$ cat src/rtl/jump_resolve_unit.sv
// Jump resolve unit: four-state sequential jump/branch resolver.
// Captures a request, classifies it, evaluates, and returns a registered result.
module jump_resolve_unit #(
  parameter int PC_W    = 16,
  parameter int INS_W   = 16,
  parameter int OPC_MSB = 15,
  parameter int OPC_LSB = 11,
  parameter int OFF_W   = 8,
  parameter logic [OPC_MSB-OPC_LSB:0] OP_J    = 5'b10000,
  parameter logic [OPC_MSB-OPC_LSB:0] OP_JAL  = 5'b10001,
  parameter logic [OPC_MSB-OPC_LSB:0] OP_BEQZ = 5'b10010,
  parameter logic [OPC_MSB-OPC_LSB:0] OP_BNEZ = 5'b10011,
  parameter logic [OPC_MSB-OPC_LSB:0] OP_JR   = 5'b10100
) (
  input  logic             clk,
  input  logic             rst_n,
  input  logic             req_valid,
  output logic             req_ready,
  input  logic [INS_W-1:0] ins,
  input  logic [PC_W-1:0]  pc,
  input  logic [PC_W-1:0]  rs_val,
  input  logic             abort,
  output logic [1:0]       jump,
  output logic             res_valid,
  output logic             pc_load,
  output logic [PC_W-1:0]  pc_target,
  output logic             link_we,
  output logic [PC_W-1:0]  link_val
);

  localparam int OPC_W = OPC_MSB - OPC_LSB + 1;
  localparam logic [PC_W-1:0] PC_ONE = PC_W'(1);

  typedef enum logic [1:0] {
    IDLE,
    DECODE,
    EVAL,
    DONE
  } state_t;

  state_t state;

  logic [INS_W-1:0] ins_q;
  logic [PC_W-1:0]  pc_q;
  logic [PC_W-1:0]  rs_q;

  logic [PC_W-1:0]  tgt_q;
  logic             ld_q;
  logic             lnk_q;
  logic             load_r;
  logic             link_r;
  logic             res_q;

  logic             accept;
  logic [OPC_W-1:0] opc;
  logic [PC_W-1:0]  pc_inc;
  logic [PC_W-1:0]  abs_tgt;
  logic [PC_W-1:0]  off_ext;
  logic [PC_W-1:0]  br_tgt;
  logic             is_abs;
  logic             is_br;
  logic             is_jr;
  logic             taken;

  logic [1:0]       cls;
  logic [PC_W-1:0]  tgt;
  logic             ld;
  logic             lnk;

  assign req_ready = (state == IDLE);
  assign accept    = req_valid && req_ready && !abort;

  assign opc     = ins_q[OPC_MSB:OPC_LSB];
  assign pc_inc  = pc_q + PC_ONE;
  assign abs_tgt = {pc_q[PC_W-1:OPC_LSB], ins_q[OPC_LSB-1:0]};
  assign off_ext = {{(PC_W-OFF_W){ins_q[OFF_W-1]}},
                    ins_q[OFF_W-1:0]};
  assign br_tgt  = pc_q + PC_ONE + off_ext;

  assign is_abs = (opc == OP_J) || (opc == OP_JAL);
  assign is_br  = (opc == OP_BEQZ) || (opc == OP_BNEZ);
  assign is_jr  = (opc == OP_JR);
  assign taken  = (opc == OP_BEQZ) ? (rs_q == '0)
                                   : (rs_q != '0);

  // A flush in the result cycle must suppress the pulse immediately.
  assign res_valid = res_q & ~abort;
  assign pc_load   = load_r & res_valid;
  assign link_we   = link_r & res_valid;

  // Classify the captured instruction and pick its successor PC.
  always_comb begin
    cls = 2'b00;
    tgt = pc_inc;
    ld  = 1'b0;
    lnk = 1'b0;
    unique case (1'b1)
      is_abs: begin
        cls = 2'b01;
        tgt = abs_tgt;
        ld  = 1'b1;
        lnk = (opc == OP_JAL);
      end
      is_br: begin
        cls = 2'b10;
        if (taken) begin
          tgt = br_tgt;
          ld  = 1'b1;
        end
      end
      is_jr: begin
        cls = 2'b11;
        tgt = rs_q;
        ld  = 1'b1;
      end
      default: ;
    endcase
  end

  // Capture the request operands on an accepted handshake.
  always_ff @(posedge clk or negedge rst_n) begin
    if (!rst_n) begin
      ins_q <= '0;
      pc_q  <= '0;
      rs_q  <= '0;
    end else if (accept) begin
      ins_q <= ins;
      pc_q  <= pc;
      rs_q  <= rs_val;
    end
  end

  // Control FSM with registered class and result outputs.
  always_ff @(posedge clk or negedge rst_n) begin
    if (!rst_n) begin
      state     <= IDLE;
      jump      <= 2'b00;
      tgt_q     <= '0;
      ld_q      <= 1'b0;
      lnk_q     <= 1'b0;
      pc_target <= '0;
      link_val  <= '0;
      load_r    <= 1'b0;
      link_r    <= 1'b0;
      res_q     <= 1'b0;
    end else if (abort && state != IDLE) begin
      state  <= IDLE;
      jump   <= 2'b00;
      load_r <= 1'b0;
      link_r <= 1'b0;
      res_q  <= 1'b0;
    end else begin
      case (state)
        IDLE: begin
          if (accept) state <= DECODE;
        end
        DECODE: begin
          jump  <= cls;
          tgt_q <= tgt;
          ld_q  <= ld;
          lnk_q <= lnk;
          state <= EVAL;
        end
        EVAL: begin
          pc_target <= tgt_q;
          link_val  <= pc_inc;
          load_r    <= ld_q;
          link_r    <= lnk_q;
          res_q     <= 1'b1;
          state     <= DONE;
        end
        DONE: begin
          load_r <= 1'b0;
          link_r <= 1'b0;
          res_q  <= 1'b0;
          state  <= IDLE;
        end
        default: state <= IDLE;
      endcase
    end
  end

endmodule
$ cat config.mk
export PLATFORM = ihp-sg13g2
export DESIGN_NAME = jump_resolve_unit
export DESIGN_NICKNAME = d
export VERILOG_FILES = /design/src/rtl/jump_resolve_unit.sv
export SDC_FILE = /design/constraint.sdc
export NUM_CORES = 1
export LEC_CHECK = 0
export ABC_AREA = 1
export BUFFER_PORTS_ARGS = -buffer_cell sg13g2_buf_2
export CAP_MARGIN = 20
export CORE_ASPECT_RATIO = 0.5
export CORE_UTILIZATION = 35
export DETAILED_ROUTE_END_ITERATION = 8
export GPL_TIMING_DRIVEN = 0
export HOLD_SLACK_MARGIN = 0.02
export PLACE_DENSITY = 0.55
export SLEW_MARGIN = 20
export SYNTH_ARGS = -nofsm -noshare
export SYNTH_HDL_FRONTEND = slang
export SYNTH_SLANG_ARGS = --single-unit
$ cat constraint.sdc
create_clock -name clk -period 3 [get_ports clk]
set_input_delay 0.75 -clock clk [delete_from_list [all_inputs] [get_ports clk]]
set_output_delay 0.75 -clock clk [all_outputs]
set_load 0.05 [all_outputs]
==> results of run 1 <==
==> power groups by stage <==
stage,registers [mW],logic (mW),clock network (mW)
finish,2.64,1.38,1.22
global route,2.68,1.52,1.29
CTS,2.64,1.39,1.24
detailed placement,2.66,1.39,0
global placement,2.66,1.35,0
floorplan,2.95,0.621,0
==> per-stage QoR <==
stage | cells | power, mW | setup slack (ns)
global placement | 634 | 4.01 | 0.512
floorplan | 546 | 3.57 | 0.882
CTS | 701 | 5.28 | 0.283
global route | 704 | 5.48 | 0.00621
finish | 704 | 5.24 | 0.293
detailed placement | 677 | 4.05 | 0.314
==> layout by cell type, fill, tap and decap left out, types with 2 or more instances in the layout <==
| cell | instances |
|---|---|
| dfrbpq_1 | 105 |
| buf_2 | 89 |
| nor2_1 | 68 |
| buf_1 | 67 |
| inv_1 | 59 |
| nand2_1 | 49 |
| a21oi_1 | 43 |
| o21ai_1 | 41 |
| mux2_1 | 36 |
| xnor2_1 | 21 |
| buf_16 | 17 |
| nand3_1 | 16 |
| a22oi_1 | 15 |
| a221oi_1 | 12 |
| nand2_2 | 9 |
| nor2b_1 | 8 |
| a21o_1 | 7 |
| nor2_2 | 6 |
| nor4_1 | 6 |
| nor3_1 | 5 |
| inv_2 | 5 |
| nand2b_1 | 5 |
| xor2_1 | 4 |
| nor3_2 | 2 |
| nand3b_1 | 2 |
| buf_8 | 2 |
| nand4_1 | 2 |
==> cells in the mapped netlist (all sizes together), types with 4 or more instances <==
cell	n	area, sq um
xor2	4	58.1
nand2	58	454
o21ai	41	372
nor3	7	78.0
buf	24	229
a21o	7	88.9
a221oi	12	174
nand2b	5	45.4
dfrbpq	105	5140
nor4	7	87.1
a21oi	44	405
nor2b	8	72.6
a22oi	15	163
nor2	74	559
nand3	16	145
mux2	36	653
inv	57	319
xnor2	21	305
==> worst max-delay path, cell delays in order, from the launching register on <==
cell,delay (ns)
dfrbpq_1,0.17
inv_1,0.06
nor4_2,0.32
inv_1,0.12
nor2_1,0.09
xor2_1,0.19
nand2_1,0.24
inv_1,0.13
buf_1,0.23
nor2_1,0.07
buf_1,0.12
buf_1,0.20
inv_1,0.20
nor2_1,0.07
nor4_1,0.27
a22oi_1,0.11
==> final timing paths <==
kind                                    from           end  depth (start not counted)  slack (ns)
worst max register to register     ins_q[15]     tgt_q[10]                         15        0.29
worst max-delay path               ins_q[15]     tgt_q[10]                         15        0.29
worst min-delay path            pc_target[3]  pc_target[3]                          2        0.29
worst min register to register  pc_target[3]  pc_target[3]                          2        0.29
max in group asynchronous              rst_n         lnk_q                          5        1.43
min in group asynchronous              rst_n      tgt_q[8]                          2        0.78
==> final cells by class <==
class	instances	area (sq um)	area share (%)
plain buffers	24	229	2.02
clock buffers	17	749	6.61
clock inverters	7	38.1	0.336
inverters	57	319	2.82
multi-input cells	360	3720	32.8
flip-flops and latches	105	5140	45.4
repair buffers	134	1130	10.0
==> logic make-up after synthesis <==
family	synth area share [%]
XOR/XNOR	3.86
AND/OR/NAND/NOR	15.9
multiplexers	6.94
flip-flops	54.7
buffers and inverters	5.82
AO/OA/AOI/OAI	12.8
==> per-layer routing <==
layer | vias up | wire length, microns
Metal1 | 2242 | -
Metal2 | 1896 | 10900
Metal3 | 77 | 10600
Metal4 | 4 | 384
Metal5 | - | 10
==> registers in the layout (all words and copies together) (netlist names), 2 cells and up <==
| signal | cells |
|---|---|
| ins_q | 16 |
| link_val | 16 |
| pc_q | 16 |
| pc_target | 16 |
| rs_q | 16 |
| tgt_q | 16 |
| jump | 2 |
| state | 2 |
==> out/results.ini, run 1 <==
[route]
wl_per_cell_microns=31.1
vias=4219
vias_per_cell=5.99
wl_microns=21900
drt_first_pass_iters=4
antenna_left=0
drc_errors=0
drtIter0Drc=223

[power]
peakVddDrop_v=0.00498
switching_share_pct=28.3
leakage_nw=996
clkPwrFrac_pct=23.3
p_int_mw=3.75
p_switching_mw=1.48
powerDensity_nw_per_um2=462
sequentialPowerShare_pct=50.3
p_comb_share_pct=26.4

[critical_path]
start_kind=flip-flop
crit_fanout=8
path_class=reg -> reg
crit_arrival_ns=2.88
endpoint_kind=flip-flop
cp.required_ns=3.17

[cts]
ctsHoldBuffers=0
cts_tree=built
clk_latency_ns=0.30
cts_max_path_buffers=2
post-cts-setup-buffer-count=0
cts.reportedPaths.clkPinSlew_ns=0.03
cts_resized=0
cts.sinks=105
cts-buffers-inserted=17
root_buffer=buf_8
cts-htree-levels=4

[floorplan]
start_util_pct=35.9
die_x_microns=267
row_count=30
core_sq_um=26200
num_tap_cells=0
dieArea_sq_um=40300
fp.dieH_microns=151
io-pin-count=90

[global_route]
overflow=0
antenna_found_initial=0
gr-usage-metal4_pct=0
use_metal3_pct=12.9
grt_max_degree=17
track_usage_pct=7.43
grt_pass1_vias=4529
grtUsagemetal2_pct=17.3
grt-busiest-layer=Metal2
grt_pass1_wl_microns=33100

[layout]
fill_cells=1604
final_util_pct=43.2
drive_gt1_share_pct=18.8
final_nets=751
final_area_sq_um=11300
antenna_cells=0
area_delta_synth_final_pct=20.4

[timing]
relSlewSlack_pct=85.6
timing.fmax_mhz=369
rsz0062_at_grt=false
min_period_ns=2.71
final_max_slew_viol_count=0
tns_ns=0
hold_violations=0
worst_pin_slew_ns=0.362
fin_hold_ws_ns=0.288
finalSetupViolCount=0
timing.final.crit_share_pct=90.2
drv_fanout=1
finClkSkew_ns=0.0114

[placement]
place_area_sq_um=10500
io_buffers=88
gp_congestion=0.478
hpwl_microns=17800

[yosys]
ys.flop_type=dfrbpq_1
netlist_area_sq_um=9410
avgSynthCellArea_sq_um=17.2
netlist_instances=546
syn_nets=598
synth_seq_cells=105
yosys_warnings=1
synth_seq_area_share_pct=54.7
ys_types=29

[job]
maxCapViolations=0

[outcome]
status=finished with violations
violations=fanout limit

[worst_hold_path]
worstHoldPathType=reg -> reg

Power figures use the tool's default switching activity.
==> run 2: changes to the inputs <==
Settings changed: PLACE_DENSITY 0.55 to 0.58, SLEW_MARGIN 20 to unset.
Clock period 3 ns to 2.26 ns, I/O delays scaled along.
==> run 2 against run 1 <==
  * Die area unchanged
  * Fmax rose by 16%
  * Clock skew rose by 0.0012 ns
  * Sequential share of layout area shrank 2.5 points
  * The flow finishes with violations (fanout limit, setup timing)
  * Core utilization up 2.5 points
  * Sequential power increased by 33%
==> out/results.ini, run 2 (synthesis results as in run 1) <==
[global_route]
grt_max_degree=17  ; unchanged
grt_pass1_vias=4769  ; +5.3%
track_usage_pct=7.77  ; +0.34 points
antenna_found_initial=0  ; unchanged
grt_pass1_wl_microns=34700  ; +4.9%
overflow=0  ; unchanged

[power]
p_comb_share_pct=29.8  ; +3.4 points
clkPwrFrac_pct=22.2  ; -1.1 points
switching_share_pct=28.9  ; +0.62 points
p_switching_mw=2.11  ; +42%
sequentialPowerShare_pct=48.0  ; -2.3 points
peakVddDrop_v=0.0112  ; +130%
leakage_nw=966  ; -3.1%
p_int_mw=5.18  ; +38%
powerDensity_nw_per_um2=608  ; +31%

[timing]
final_max_slew_viol_count=0  ; unchanged
worst_pin_slew_ns=0.348  ; -0.0138 ns
tns_ns=-0.167  ; -0.167 ns
drv_fanout=1  ; unchanged
rsz0062_at_grt=true
setup_ws_ns=-0.0774  ; -0.371 ns
finalSetupViolCount=3  ; +3
min_period_ns=2.34  ; -0.369 ns
relSlewSlack_pct=86.1  ; +0.55 points
timing.fmax_mhz=428  ; +16%
hold_violations=0  ; unchanged
timing.final.crit_share_pct=103  ; +13 points
finClkSkew_ns=0.0126  ; +0.00117 ns

[critical_path]
path_common_cell=nand3_1
start_kind=flip-flop
crit_arrival_ns=2.52  ; -0.36 ns
path_class=reg -> reg
endpoint_kind=flip-flop
crit_slowest_cell=dfrbpq_2
cp.required_ns=2.44  ; -0.73 ns
crit_path_cell_trace=buf_8 -> nand3_1 -> buf_2 -> buf_1 -> xnor2_1 -> buf_2 -> xnor2_1 -> nand2_2 -> nand3_1 -> nand3_1 -> buf_1 -> nand3_1 -> buf_1 -> nand2_2 -> a21oi_2 -> nand3_1 -> nand2_2 -> nand3_1 -> nand2_2 -> nand3_1 -> nand2_2 -> a21oi_2 -> o21ai_1 -> a21oi_1
cp_slowest_stage_delay_ns=0.19  ; -0.13 ns
crit_fanout=4  ; -4

[layout]
final_nets=832  ; +11%
layout_common_cells=137 x buf_1, 103 x dfrbpq_1, 99 x buf_2
antenna_cells=0  ; unchanged
mostFrequentLayoutCell=buf_1
drive_gt1_share_pct=20.5  ; +1.8 points
fin_cells=785  ; +12%
fill_cells=1567  ; -2.3%
area_delta_synth_final_pct=27.5
final_area_sq_um=12000  ; +5.9%

[outcome]
violations=fanout limit, setup timing
status=finished with violations

[placement]
dpl_worst_slack_ns=-0.416  ; -0.730 ns
gp_congestion=0.477  ; -0.21%
hpwl_microns=17700  ; -0.69%
io_buffers=88  ; unchanged
place_inst=676  ; -0.15%
place_area_sq_um=10500  ; about the same

[route]
vias=4597  ; +9.0%
wl_per_cell_microns=29.7  ; -4.5%
vias_per_cell=5.86  ; -2.3%
drtIter0Drc=409  ; +83%
wl_microns=23300  ; +6.5%
antenna_left=0  ; unchanged
drt_first_pass_iters=4  ; unchanged
drc_errors=0  ; unchanged

[floorplan]
dieArea_sq_um=40300  ; unchanged
num_tap_cells=0  ; unchanged
core_sq_um=26200  ; unchanged
start_util_pct=35.9  ; unchanged
row_count=30  ; unchanged
fp.dieH_microns=151  ; unchanged
io-pin-count=90  ; unchanged
die_x_microns=267  ; unchanged

[cts]
cts.reportedPaths.clkPinSlew_ns=0.03  ; about the same
cts_max_path_buffers=2  ; unchanged
cts-buffers-inserted=17  ; unchanged
ctsHoldBuffers=0  ; unchanged
cts_tree=built
clk_latency_ns=0.30  ; about the same
cts-htree-levels=4  ; unchanged
root_buffer=buf_8
cts.sinks=105  ; unchanged

[job]
maxCapViolations=0  ; unchanged

[worst_hold_path]
worstHoldPathType=reg -> reg

-- run 2: cell count changes in the layout (fill, tap and decap cells not counted), moves of 5 or more --
cell,before,now
buf_1,67,137
buf_2,89,99
nand2_1,49,41
nand2_2,9,17
a21oi_1,43,38
a21oi_2,1,6
-- run 2: metrics by stage --
step	utilization [%]	hold slack, ns	total power, mW
final	45.7	0.286	7.30
after CTS	45.0	0.291	7.20
after global routing	45.7	0.305	7.63
after floorplan	-	0.263	4.74
after global placement	38.9	0.278	5.31
after detailed placement	40.1	0.282	5.37
-- run 2: area by class of cell --
class	count	area (sq um)	area share [%]
clock inverters	7	38.1	0.318
multi-input cells	360	3780	31.5
plain buffers	23	183	1.53
flip-flops and latches	105	5150	42.9
repair buffers	216	1780	14.8
inverters	57	323	2.69
clock buffers	17	749	6.25
-- run 2: timing repair --
item                                    CTS  global route
endpoints found under the setup margin   14             9
pin swaps                                25            21
cloned                                    0             0
setup buffers                            68            24
resized for setup                        12            18
-- run 2: worst max-delay path, delay by kind of cell (launching register included) --
family | cells | cell delay [ns]
AOI/OAI and AO/OA | 4 | 0.29
xor gates and xnor gates | 2 | 0.21
buffers and inverters | 6 | 0.56
DFF | 1 | 0.19
and+or+nand+nor | 12 | 0.94
-- run 2: worst paths after layout --
kind / start / endpoint / slack [ns] / depth (start not counted)
max in group asynchronous: rst_n / pc_q[11] / 1.04 / 4
hold reg to reg: pc_target[9] / pc_target[9] / 0.29 / 2
setup / recovery: pc_q[0] / tgt_q[14] / -0.08 / 24
setup reg to reg: pc_q[0] / tgt_q[14] / -0.08 / 24
hold / removal: pc_target[9] / pc_target[9] / 0.29 / 2
min in group asynchronous: rst_n / link_val[2] / 0.64 / 2
-- run 2: routing by layer --
layer	share of wire [%]	global-route usage [%]	vias up	routed length, microns
Metal1	-	-	2399	-
Metal2	51	18.9	2073	11800
Metal3	46	12.8	122	10800
Metal4	3.0	0.147	3	690
Metal5	0.21	0	-	48
-- run 2: power by group through the flow --
| stage | Combinational [mW] | Clock, mW | Sequential [mW] |
|---|---|---|---|
| 4_1_cts | 2.05 | 1.64 | 3.51 |
| 2_1_floorplan | 0.825 | 0 | 3.92 |
| 3_3_place_gp | 1.79 | 0 | 3.52 |
| 3_5_place_dp | 1.84 | 0 | 3.53 |
| 6_report | 2.17 | 1.62 | 3.50 |
| 5_1_grt | 2.36 | 1.71 | 3.56 |
==> run 3: changes to the inputs <==
Settings changed: SETUP_SLACK_MARGIN set to 0.2.
==> run 3 against run 2 <==
  * Fmax is 7.4% lower
  * Register-to-register slack worse by 0.19 ns
  * Largest power group unchanged
  * Critical endpoint is now tgt_q[3]
  * The run still ends with fanout limit, setup timing unresolved
  * Total power is 2.0% higher
  * Largest cell class unchanged
==> out/results.ini, run 3 (synthesis results as in run 1) <==
[outcome]
status=finished with violations
violations=fanout limit, setup timing

[power]
p_switching_mw=2.17  ; +2.9%
clkPwrFrac_pct=21.8  ; -0.4 points
p_comb_share_pct=31.0  ; +1.2 points
sequentialPowerShare_pct=47.2  ; -0.8 points
switching_share_pct=29.2  ; +0.25 points
powerDensity_nw_per_um2=604  ; -0.73%
peakVddDrop_v=0.0138  ; +23%
leakage_nw=951  ; -1.6%
p_int_mw=5.27  ; +1.7%

[layout]
layout_common_cells=152 x buf_1, 110 x buf_2, 104 x dfrbpq_1
mostFrequentLayoutCell=buf_1
final_nets=860  ; +3.4%
area_delta_synth_final_pct=31.1
final_area_sq_um=12300  ; +2.8%
drive_gt1_share_pct=22.0  ; +1.5 points
antenna_cells=0  ; unchanged

[job]
maxCapViolations=0  ; unchanged

[global_route]
grt_pass1_wl_microns=35700  ; +2.8%
antenna_found_initial=0  ; unchanged
grt_max_degree=17  ; unchanged
grt_pass1_vias=5002  ; +4.9%
overflow=0  ; unchanged
track_usage_pct=7.93  ; +0.16 points

[critical_path]
path_class=reg -> reg
path_common_cell=buf_1
cp_top_family=buffers and inverters
cp_slowest_stage_delay_ns=0.20  ; about the same
rrSetupSlack_ns=-0.26  ; -0.19 ns
endpoint_kind=flip-flop
crit_slowest_cell=dfrbpq_2
crit_arrival_ns=2.69  ; +0.17 ns
crit_fanout=5  ; +1
worst-path-buf-inv=22  ; +16
start_kind=flip-flop
cp.required_ns=2.43  ; about the same

[cts]
cts.sinks=105  ; unchanged
clk_latency_ns=0.30  ; about the same
cts_tree=built
cts.reportedPaths.clkPinSlew_ns=0.03  ; about the same
cts-htree-levels=4  ; unchanged
root_buffer=buf_8
cts_max_path_buffers=2  ; unchanged
cts-buffers-inserted=17  ; unchanged

[floorplan]
start_util_pct=35.9  ; unchanged
io-pin-count=90  ; unchanged
fp.dieH_microns=151  ; unchanged
num_tap_cells=0  ; unchanged
core_sq_um=26200  ; unchanged
row_count=30  ; unchanged
dieArea_sq_um=40300  ; unchanged
die_x_microns=267  ; unchanged

[placement]
hpwl_microns=17600  ; -0.72%
dpl_worst_slack_ns=-0.410  ; +0.00643 ns
io_buffers=88  ; unchanged
place_area_sq_um=10500  ; about the same
gp_congestion=0.478  ; +0.10%

[route]
vias_per_cell=5.94  ; +1.5%
wl_per_cell_microns=29.4  ; -0.92%
drt_first_pass_iters=5  ; +1
drc_errors=0  ; unchanged
antenna_left=0  ; unchanged
vias=4832  ; +5.1%
wl_microns=23900  ; +2.6%
drtIter0Drc=297  ; -27%

[worst_hold_path]
worstHoldPathType=reg -> reg

[timing]
min_period_ns=2.52  ; +0.186 ns
drv_fanout=1  ; unchanged
worst_pin_slew_ns=0.350  ; +0.00172 ns
finClkSkew_ns=0.00970  ; -0.00289 ns
hold_violations=0  ; unchanged
timing.fmax_mhz=396  ; -7.4%
finalSetupViolCount=4  ; +1
final_max_slew_viol_count=0  ; unchanged
setup_ws_ns=-0.264  ; -0.186 ns
timing.final.crit_share_pct=112  ; +8.2 points
relSlewSlack_pct=86.0  ; about the same
rsz0062_at_grt=true

[run 3: changes by cell type in the layout (fill, tap and decap cells not counted), sizes merged]
| cell | previous run | this run |
|---|---|---|
| buf | 256 | 284 |
[run 3: tightest hold or removal path, delay by kind of cell, from the launching register on]
kind,cells,cell delay (ns)
and+or+nand+nor,1,0.04
AOI/OAI and AO/OA,1,0.04
DFF,1,0.17
[run 3: layout make-up]
type                       count  area, sq um
buffer                        24          229
sequential                   105         5150
timing repair buffer         243         2030
fill                        1536        13900
multi-input combinational    360         3810
inverter                      57          323
clock buffer                  17          749
clock inverter                 7         38.1
[run 3: power by group through the flow]
stage / Clock, mW / Combinational (mW) / Sequential, mW
2_1_floorplan: 0 / 0.825 / 3.92
3_3_place_gp: 0 / 1.79 / 3.52
3_5_place_dp: 0 / 1.83 / 3.53
4_1_cts: 1.64 / 2.19 / 3.51
5_1_grt: 1.70 / 2.50 / 3.57
6_report: 1.62 / 2.31 / 3.51
[run 3: what timing repair did]
action                     4_1_cts  5_1_grt
cloned                           0        0
hold buffers                     0        0
setup buffers                   97       15
pin swaps                       37       14
gates resized for setup         33       14
setup endpoints to repair       19       18
[run 3: worst paths after layout]
kind,end,startpoint,cells after the start
worst max register to register,tgt_q[3],pc_q[0],27
min in group asynchronous,link_val[2],rst_n,3
worst max-delay path,tgt_q[3],pc_q[0],27
worst min-delay path,pc_target[6],pc_target[6],2
worst min register to register,pc_target[6],pc_target[6],2
max in group asynchronous,tgt_q[11],rst_n,5
[run 3: metal layers]
layer,routed length (microns),part of all wire [%],track usage (%)
Metal2,11900,50,19.4
Metal3,11000,46,13.0
Metal4,983,4.1,0.136
Metal5,41,0.17,0
[run 3: through the flow]
step	power (mW)	TNS, ns	utilization, %	hold WS, ns	instances
2_1_floorplan	4.74	0	-	0.263	546
3_5_place_dp	5.37	-2.59	40.1	0.281	677
3_3_place_gp	5.31	-0.958	38.9	0.278	634
4_1_cts	7.34	0	46.4	0.291	798
5_1_grt	7.77	-1.23	47.0	0.308	813
6_report	7.44	-0.441	47.0	0.287	813
